===== src/rtl/ogr_mark_counter_assembly.sv =====
// Backtracking search for optimal Golomb rulers: one candidate per clock, keeps the shortest rulers seen.
// Define WITH_RESULTS_ARRAY_EN to add result-slot storage and the `results` port.
module ogr_mark_counter_assembly #(
  parameter int NUM_POSITIONS = 5,
  parameter int POS_WIDTH     = 8,
  parameter int FIRST_FREE    = 2,
  parameter int NUM_RESULTS   = 5
) (
  input  logic                                                FXCLK,
  input  logic                                                RESET_IN,
  input  logic [(NUM_POSITIONS+1)*POS_WIDTH-1:0]              firstvalues,
  output logic [(NUM_POSITIONS+1)*POS_WIDTH-1:0]              marks,
`ifdef WITH_RESULTS_ARRAY_EN
  output logic [NUM_RESULTS*(NUM_POSITIONS+1)*POS_WIDTH-1:0]  results,
`endif
  output logic [5:0]                                          numResultsObserved,
  output logic                                                done
);
  localparam int N  = NUM_POSITIONS;
  localparam int W  = POS_WIDTH;
  localparam int RW = (N + 1) * W;
  localparam int EW = W + 4;

  typedef enum logic [1:0] {
    ST_LOAD   = 2'd0,
    ST_SEARCH = 2'd1,
    ST_DONE   = 2'd2
  } state_t;

  state_t       state_q, state_d;
  logic [W-1:0] m_q [0:N];
  logic [W-1:0] m_d [0:N];
  logic [W-1:0] best_q, best_d;
  logic [5:0]   cnt_q, cnt_d;
  logic         done_q, done_d;

  logic [N:0]   inc_s, dup_s, invalid_s, fit_s;
  logic         golomb_s, adv_ok_s;
  int           p_s, q_s;
  logic [W-1:0] base_s;

  function automatic logic [W-1:0] diff_f(input logic [W-1:0] hi, input logic [W-1:0] lo);
    return hi - lo;
  endfunction

  // Prefix validity: a prefix goes bad at the first index that breaks ordering or repeats a difference.
  always_comb begin
    inc_s    = '0;
    dup_s    = '0;
    inc_s[0] = 1'b1;
    for (int b = 1; b <= N; b++) begin
      inc_s[b] = inc_s[b-1] & (m_q[b] > m_q[b-1]);
      dup_s[b] = dup_s[b-1];
      for (int a = 0; a < b; a++)
        for (int d = 1; d <= b; d++)
          for (int c = 0; c < d; c++)
            dup_s[b] = dup_s[b] | (((d < b) || (c < a)) &&
                                   (diff_f(m_q[b], m_q[a]) == diff_f(m_q[d], m_q[c])));
    end
    invalid_s = ~inc_s | dup_s;
    golomb_s  = ~invalid_s[N];
    p_s       = N;
    for (int k = N; k >= 0; k--)
      p_s = invalid_s[k] ? ((k < FIRST_FREE) ? FIRST_FREE : k) : p_s;
  end

  // Advance point: deepest index <= p whose minimal tail still fits under the pre-update best.
  always_comb begin
    fit_s    = '0;
    q_s      = 0;
    adv_ok_s = 1'b0;
    base_s   = '0;
    for (int q = FIRST_FREE; q <= N; q++)
      fit_s[q] = (q <= p_s) && (({4'b0000, m_q[q]} + EW'(N - q + 1)) <= {4'b0000, best_q});
    for (int q = FIRST_FREE; q <= N; q++) begin
      q_s      = fit_s[q] ? q : q_s;
      adv_ok_s = adv_ok_s | fit_s[q];
    end
    for (int q = 0; q <= N; q++)
      base_s = (q == q_s) ? (m_q[q] + W'(1)) : base_s;
  end

  // Next-state: load preset, evaluate/advance one candidate per cycle, then freeze.
  always_comb begin
    state_d = state_q;
    best_d  = best_q;
    cnt_d   = cnt_q;
    done_d  = done_q;
    for (int i = 0; i <= N; i++) m_d[i] = m_q[i];
    case (state_q)
      ST_LOAD: begin
        for (int i = 0; i <= N; i++) m_d[i] = firstvalues[(N-i)*W +: W];
        best_d  = '1;
        state_d = ST_SEARCH;
      end
      ST_SEARCH: begin
        if (golomb_s && (m_q[N] < best_q)) begin
          best_d = m_q[N];
          cnt_d  = 6'd1;
        end else if (golomb_s && (m_q[N] == best_q)) begin
          cnt_d = (cnt_q == 6'd63) ? cnt_q : cnt_q + 6'd1;
        end else begin
          cnt_d = cnt_q;
        end
        if (adv_ok_s) begin
          for (int j = 0; j <= N; j++)
            m_d[j] = (j > q_s) ? (base_s + W'(j - q_s)) : ((j == q_s) ? base_s : m_q[j]);
        end else begin
          state_d = ST_DONE;
          done_d  = 1'b1;
        end
      end
      ST_DONE: begin
        state_d = ST_DONE;
        done_d  = 1'b1;
      end
      default: begin
        state_d = ST_LOAD;
        done_d  = 1'b0;
      end
    endcase
  end

  // Search state registers.
  always_ff @(posedge FXCLK or negedge RESET_IN) begin
    if (!RESET_IN) begin
      state_q <= ST_LOAD;
      best_q  <= '1;
      cnt_q   <= 6'd0;
      done_q  <= 1'b0;
      for (int i = 0; i <= N; i++) m_q[i] <= '0;
    end else begin
      state_q <= state_d;
      best_q  <= best_d;
      cnt_q   <= cnt_d;
      done_q  <= done_d;
      for (int i = 0; i <= N; i++) m_q[i] <= m_d[i];
    end
  end

  for (genvar g = 0; g <= N; g++) begin : g_marks
    assign marks[(N-g)*W +: W] = m_q[g];
  end
  assign numResultsObserved = cnt_q;
  assign done               = done_q;

`ifdef WITH_RESULTS_ARRAY_EN
  localparam logic [5:0] NRES6 = 6'(NUM_RESULTS);
  logic [RW-1:0] res_q [1:NUM_RESULTS];
  logic          rec_s;
  logic [5:0]    rec_slot_s;

  // Record slot for the ruler seen this cycle, if any.
  always_comb begin
    rec_s      = 1'b0;
    rec_slot_s = 6'd0;
    if ((state_q == ST_SEARCH) && golomb_s && (m_q[N] < best_q)) begin
      rec_s      = 1'b1;
      rec_slot_s = 6'd1;
    end else if ((state_q == ST_SEARCH) && golomb_s && (m_q[N] == best_q) && (cnt_d <= NRES6)) begin
      rec_s      = 1'b1;
      rec_slot_s = cnt_d;
    end else begin
      rec_s      = 1'b0;
    end
  end

  // Result slots hold the candidate as it was when recorded.
  always_ff @(posedge FXCLK or negedge RESET_IN) begin
    if (!RESET_IN) begin
      for (int s = 1; s <= NUM_RESULTS; s++) res_q[s] <= '0;
    end else begin
      for (int s = 1; s <= NUM_RESULTS; s++)
        if (rec_s && (rec_slot_s == 6'(s))) res_q[s] <= marks;
    end
  end

  for (genvar s = 1; s <= NUM_RESULTS; s++) begin : g_results
    assign results[(NUM_RESULTS-s)*RW +: RW] = res_q[s];
  end
`endif
endmodule


===== config.mk =====
export PLATFORM = asap7
export DESIGN_NAME = ogr_mark_counter_assembly
export DESIGN_NICKNAME = d
export VERILOG_FILES = /design/src/rtl/ogr_mark_counter_assembly.sv
export SDC_FILE = /design/constraint.sdc
export NUM_CORES = 1
export LEC_CHECK = 0
export CAP_MARGIN = 10
export CELL_PAD_IN_SITES_DETAIL_PLACEMENT = 2
export CELL_PAD_IN_SITES_GLOBAL_PLACEMENT = 2
export CORE_MARGIN = 1
export CORE_UTILIZATION = 48
export CORNER = BC
export DETAILED_ROUTE_END_ITERATION = 16
export DONT_BUFFER_PORTS = 1
export PLACE_DENSITY_LB_ADDON = 0.1
export SYNTH_ARGS = -nofsm -noshare
export SYNTH_HDL_FRONTEND = slang
export SYNTH_SLANG_ARGS = --single-unit

===== constraint.sdc =====
# times in ps, capacitances in fF
create_clock -name FXCLK -period 1029 [get_ports FXCLK]
set_input_delay 102.9 -clock FXCLK [delete_from_list [all_inputs] [get_ports FXCLK]]
set_output_delay 102.9 -clock FXCLK [all_outputs]
set_load 0.5 [all_outputs]

==> results of run 1 <==
## metrics by stage
stage               instance area, sq um  hold WS, ps  utilization [%]  cells
detailed placement                   252         46.9             47.8   2059
global placement                     252         44.4             47.8   2059
finish                               255         38.8             48.3   2075
floorplan                            258         44.6                -   2010
CTS                                  255         34.4             48.3   2075
global route                         255         34.2             48.3   2075
## metal layers
metal | global-route usage (%) | up-vias | part of all wire, %
M7 | 0 | - | 0
M6 | 0 | 0 | 0
M5 | 5.09 | 4 | 4.1
M4 | 6.35 | 257 | 13
M3 | 36.6 | 1751 | 47
M2 | 41.4 | 12292 | 36
M1 | - | 6490 | -
## registers in the layout (all words and copies together) (netlist names)
register            flops
marks                  48
state_q                 2
numResultsObserved      6
best_q                  8
done                    1
## cells by family after synthesis
group                    Yosys count  synth area share (%)
XOR/XNOR                         600                  37.8
flip-flops                        65                  9.67
AO/OA/AOI/OAI                    395                  19.3
adder cells (fa/ha/maj)           89                  6.10
buffers and inverters            278                  7.53
AND/OR/NAND/NOR                  518                  19.5
other                              1                0.0172
## worst max-delay path, stage by stage, from the launching register on
cell         delay, ps
DFFASRHQNx1         76
INVx2               31
AND2x2              23
FAx1                20
MAJx2               27
MAJx2               25
MAJx2               22
MAJx2               22
FAx1               143
XOR2x2              51
XNOR2x2             21
AND4x1              28
AOI221x1            17
OAI21x1             22
NOR3x2              24
NAND3x2             35
AND3x1              41
INVx1               30
OA21x2              26
INVx1               15
AND2x2              21
FAx1                29
FAx1                26
INVx1               16
XNOR2x2             23
AND3x1              18
AO21x1              12
AO32x1              18
## layout make-up
type / instances / area (sq um)
clock buffer: 12 / 2.22
clock inverter: 4 / 0.379
fill: 3413 / 273
inverter: 121 / 5.74
multi-input combinational: 1602 / 211
sequential: 65 / 24.6
tap: 170 / 4.96
tie: 65 / 2.84
timing repair buffer: 36 / 3.15
## cells in the mapped netlist, types with 19 or more instances
library cell | instances | area share, %
AOI21x1 | 19 | 0.87
NAND2x1 | 68 | 2.3
AO22x1 | 20 | 1.0
AOI22x1 | 25 | 1.4
AND3x1 | 70 | 2.4
BUFx2 | 105 | 3.0
DFFASRHQNx1 | 65 | 9.7
OR5x1 | 19 | 0.87
INVx1 | 94 | 1.6
OA211x2 | 59 | 2.7
NOR2x1 | 37 | 1.3
FAx1 | 53 | 4.2
MAJx2 | 36 | 1.9
AND4x1 | 59 | 2.4
INVx2 | 23 | 0.53
OR4x1 | 41 | 1.6
OR3x1 | 57 | 2.0
AO221x1 | 26 | 1.5
AO21x1 | 97 | 3.3
XOR2x2 | 211 | 13
OA21x2 | 47 | 1.9
AND5x1 | 31 | 1.4
XNOR2x2 | 376 | 24
OR2x2 | 33 | 1.1
OAI21x1 | 26 | 1.2
BUFx3 | 23 | 0.79
AND2x2 | 83 | 2.8
## path summary, 6_finish.rpt
kind	start	to	slack (ps)
setup / recovery	marks[40]$_DFFE_PN0P_	marks[4]$_DFFE_PN0P_	134
hold / removal	RESET_IN	numResultsObserved[3]$_DFFE_PN0P_	39
setup reg to reg	marks[40]$_DFFE_PN0P_	marks[4]$_DFFE_PN0P_	134
hold reg to reg	state_q[1]$_DFFE_PN0P_	done$_DFFE_PN0P_	46
max in group asynchronous	RESET_IN	marks[40]$_DFFE_PN0P_	937
min in group FXCLK	state_q[1]$_DFFE_PN0P_	done$_DFFE_PN0P_	46
==> results.cfg, run 1 <==
[outcome]
status = finished, final reports clean

[finish]
diodes = 0
final_nets = 2003
drive_gt1_share_pct = 51.3
syn_to_final_growth_pct = 0.0287
layout_common_cells = XNOR2x2 (376), XOR2x2 (211), AO21x1 (97)
final_common_cell = XNOR2x2

[timing]
finalSetupViolCount = 0
fin_setup_tns_ps = 0
worst_slack_ps = 134
final_hold_viol_count = 0
rsz0062_at_grt = false
clock.fmax_mhz = 1120
fin_crit_sh_pct = 87.0
layout_min_cycle_time_ps = 895
slew_violations = 0
skew_ps = 6.24
worst_slew_pin_slew_ps = 308
relSlewSlack_pct = 3.69

[logic_synthesis]
ys_ff_latch = 65
ys_seq_area_share_pct = 9.67
synth_cell_types = 55
postSynthAreaPerCell_sq_um = 0.131
yosys_warnings = 1
netlist_area_sq_um = 255
dominantRegCellSynth = DFFASRHQNx1
synthArstFlopShare_pct = 100
synth_cells = 1946

[placed_design]
post-place-ws_ps = 160
gp_congestion = 0.655
dp_hpwl_um = 7310
portBuffers = 0

[floorplan]
fp.dieArea_sq_um = 627
design.core.area_sq_um = 528
rows = 85
initial_core_util_pct = 48.3
fp.dieW_um = 25.0
io_pins = 105
fp.dieH_um = 25.0

[clock_network]
cts_resized = 0
numCtsBuffers = 9
clock_path_buffers = 2
cts_setup_buffers = 0
cts-root-buf = BUFx8
cts.sinks = 65
cts_tree = built
holdBufCountCts = 0
clk_latency_ps = 49
clk_pin_slew_ps = 14
htree_levels = 3

[route]
dr_wl_m4_um = 1220
wl_m2_um = 3490
vias = 20794
drc = 0
routed_wl_um = 9700
drtIter0Drc = 469
viasPerCell = 10.0
ant_nets = 0
routedWlPerCell_um = 4.68
first_pass_iters = 4
wl_m3_um = 4590

[grt]
grt_pass1_vias = 18066
grt_pass1_wl_um = 13100
track_usage_pct = 18.4
grt_overflow = 0
grt_max_degree = 66

[worst_setup_path]
crit_path_start_kind = register
arrival_ps = 929
required_ps = 1063
crit_path_max_fanout = 15
cp-end-kind = register
reg2reg_depth = 27
path_class = reg -> reg

[worst_hold_path]
hold_path_class = in -> async

[run]
max_cap_violations = 0
Power of run 1 is not shown: default switching activity piles up to over one toggle a cycle in this logic, so the estimate is an artifact.
==> run 2, diff against run 1 <==
--- a/config.mk
+++ b/config.mk
@@ -13,7 +13,7 @@
 export CORNER = BC
 export DETAILED_ROUTE_END_ITERATION = 16
 export DONT_BUFFER_PORTS = 1
-export PLACE_DENSITY_LB_ADDON = 0.1
+export PLACE_DENSITY = 0.95
 export SYNTH_ARGS = -nofsm -noshare
 export SYNTH_HDL_FRONTEND = slang
 export SYNTH_SLANG_ARGS = --single-unit
==> run 2 against run 1 <==
Effect of this change:
- fmax fell by 1.9%
- wire length up 3.3%
- count of clock-buffer cells in the layout down 1
- largest cell class unchanged
==> results.cfg, run 2 (synthesis gave the netlist of run 1 again) <==
[clock_network]
cts-root-buf = BUFx8
clock_path_buffers = 2
cts.sinks = 65
htree_levels = 3
numCtsBuffers = 9
cts_tree = built
clk_pin_slew_ps = 12
clk_latency_ps = 47
cts_setup_buffers = 0
holdBufCountCts = 0
cts_resized = 0

[finish]
nFillCells = 3195
diodes = 0
multi_input_area_sq_um = 211
drive_gt1_share_pct = 51.1
register_area_sq_um = 24.6
final_nets = 1997
layout_common_cells = XNOR2x2 (376), XOR2x2 (211), AO21x1 (97)
final_common_cell = XNOR2x2
largest_register_ffs = 48
syn_to_final_growth_pct = -0.309

[floorplan]
rows = 85
fp.dieH_um = 25.0
fp.dieW_um = 25.0
design.core.area_sq_um = 528
io_pins = 105
initial_core_util_pct = 48.3
fp.dieArea_sq_um = 627

[route]
viasPerCell = 10.4
vias = 21534
ant_nets = 0
drc = 0
first_pass_iters = 6
routed_wl_um = 10000
drtIter0Drc = 595
routedWlPerCell_um = 4.84

[run]
max_cap_violations = 0

[timing]
rsz0062_at_grt = false
relSlewSlack_pct = 11.9
finalSetupViolCount = 0
fin_crit_sh_pct = 88.7
skew_ps = 4.64
clock.fmax_mhz = 1100
layout_min_cycle_time_ps = 912
slew_violations = 0
fin_setup_tns_ps = 0
worst_slew_pin_slew_ps = 282
final_hold_viol_count = 0

[worst_setup_path]
arrival_ps = 941
required_ps = 1058
crit_path_start_kind = register
crit_path_max_fanout = 15
worst_path_largest_cell_delay_ps = 129
cp_slowest_cell = FAx1
path_class = reg -> reg
cp-end-kind = register

[placed_design]
portBuffers = 0
dp_hpwl_um = 7340
gp_congestion = 0.694

[grt]
grt_overflow = 0
grt_max_degree = 66
grt_pass1_wl_um = 13700
track_usage_pct = 18.9
grt_pass1_vias = 19413

[outcome]
status = finished, final reports clean

[worst_hold_path]
hold_path_class = in -> async
run 2: worst paths after layout:
check	start	end	slack (ps)	depth (start not counted)
max	marks[24]$_DFFE_PN0P_	marks[6]$_DFFE_PN0P_	117	28
min	RESET_IN	numResultsObserved[2]$_DFFE_PN0P_	40	0
max reg2reg	marks[24]$_DFFE_PN0P_	marks[6]$_DFFE_PN0P_	117	28
min reg2reg	best_q[0]$_DFFE_PN1P_	best_q[0]$_DFFE_PN1P_	52	1
max in group asynchronous	RESET_IN	marks[33]$_DFFE_PN0P_	941	0
min in group FXCLK	best_q[0]$_DFFE_PN1P_	best_q[0]$_DFFE_PN1P_	52	1
run 2: metal layers:
layer | routed length [um] | track usage [%] | vias up
M1 | - | - | 6476
M2 | 2950 | 38.6 | 12363
M3 | 4960 | 40.0 | 2268
M4 | 1510 | 6.66 | 421
M5 | 581 | 6.67 | 6
M6 | 9 | 0 | 0
M7 | 0 | 0 | -
run 2: metrics by stage:
stage / instance area, sq um / cells / hold WS (ps) / setup WS [ps] / utilization, %
after CTS: 254 / 2068 / 36.8 / 142 / 48.1
final: 254 / 2068 / 40.1 / 117 / 48.1
after floorplan: 258 / 2010 / 44.6 / 335 / -
after global routing: 254 / 2068 / 36.9 / 111 / 48.1
after global placement: 252 / 2053 / 49.5 / 184 / 47.7
after detailed placement: 252 / 2053 / 51.9 / 154 / 47.7
run 2: worst max-delay path: cells and delay by family, from the launching register on:
kind / cells / cell delay (ps)
adders and majority gates: 7 / 279
and+or+nand+nor: 7 / 193
AOI/OAI and AO/OA: 7 / 131
buffers and inverters: 5 / 122
DFF: 1 / 90
xor gates and xnor gates: 2 / 62
run 2: layout make-up:
cell class	instances	area share (%)
Sequential cell	65	9.70
Tap cell	170	1.95
Clock buffer	11	0.758
Multi-Input combinational cell	1602	83.0
Inverter	121	2.26
Clock inverter	4	0.132
Tie cell	65	1.12
Timing Repair Buffer	30	1.03
Power of run 2 is left out for the same reason.
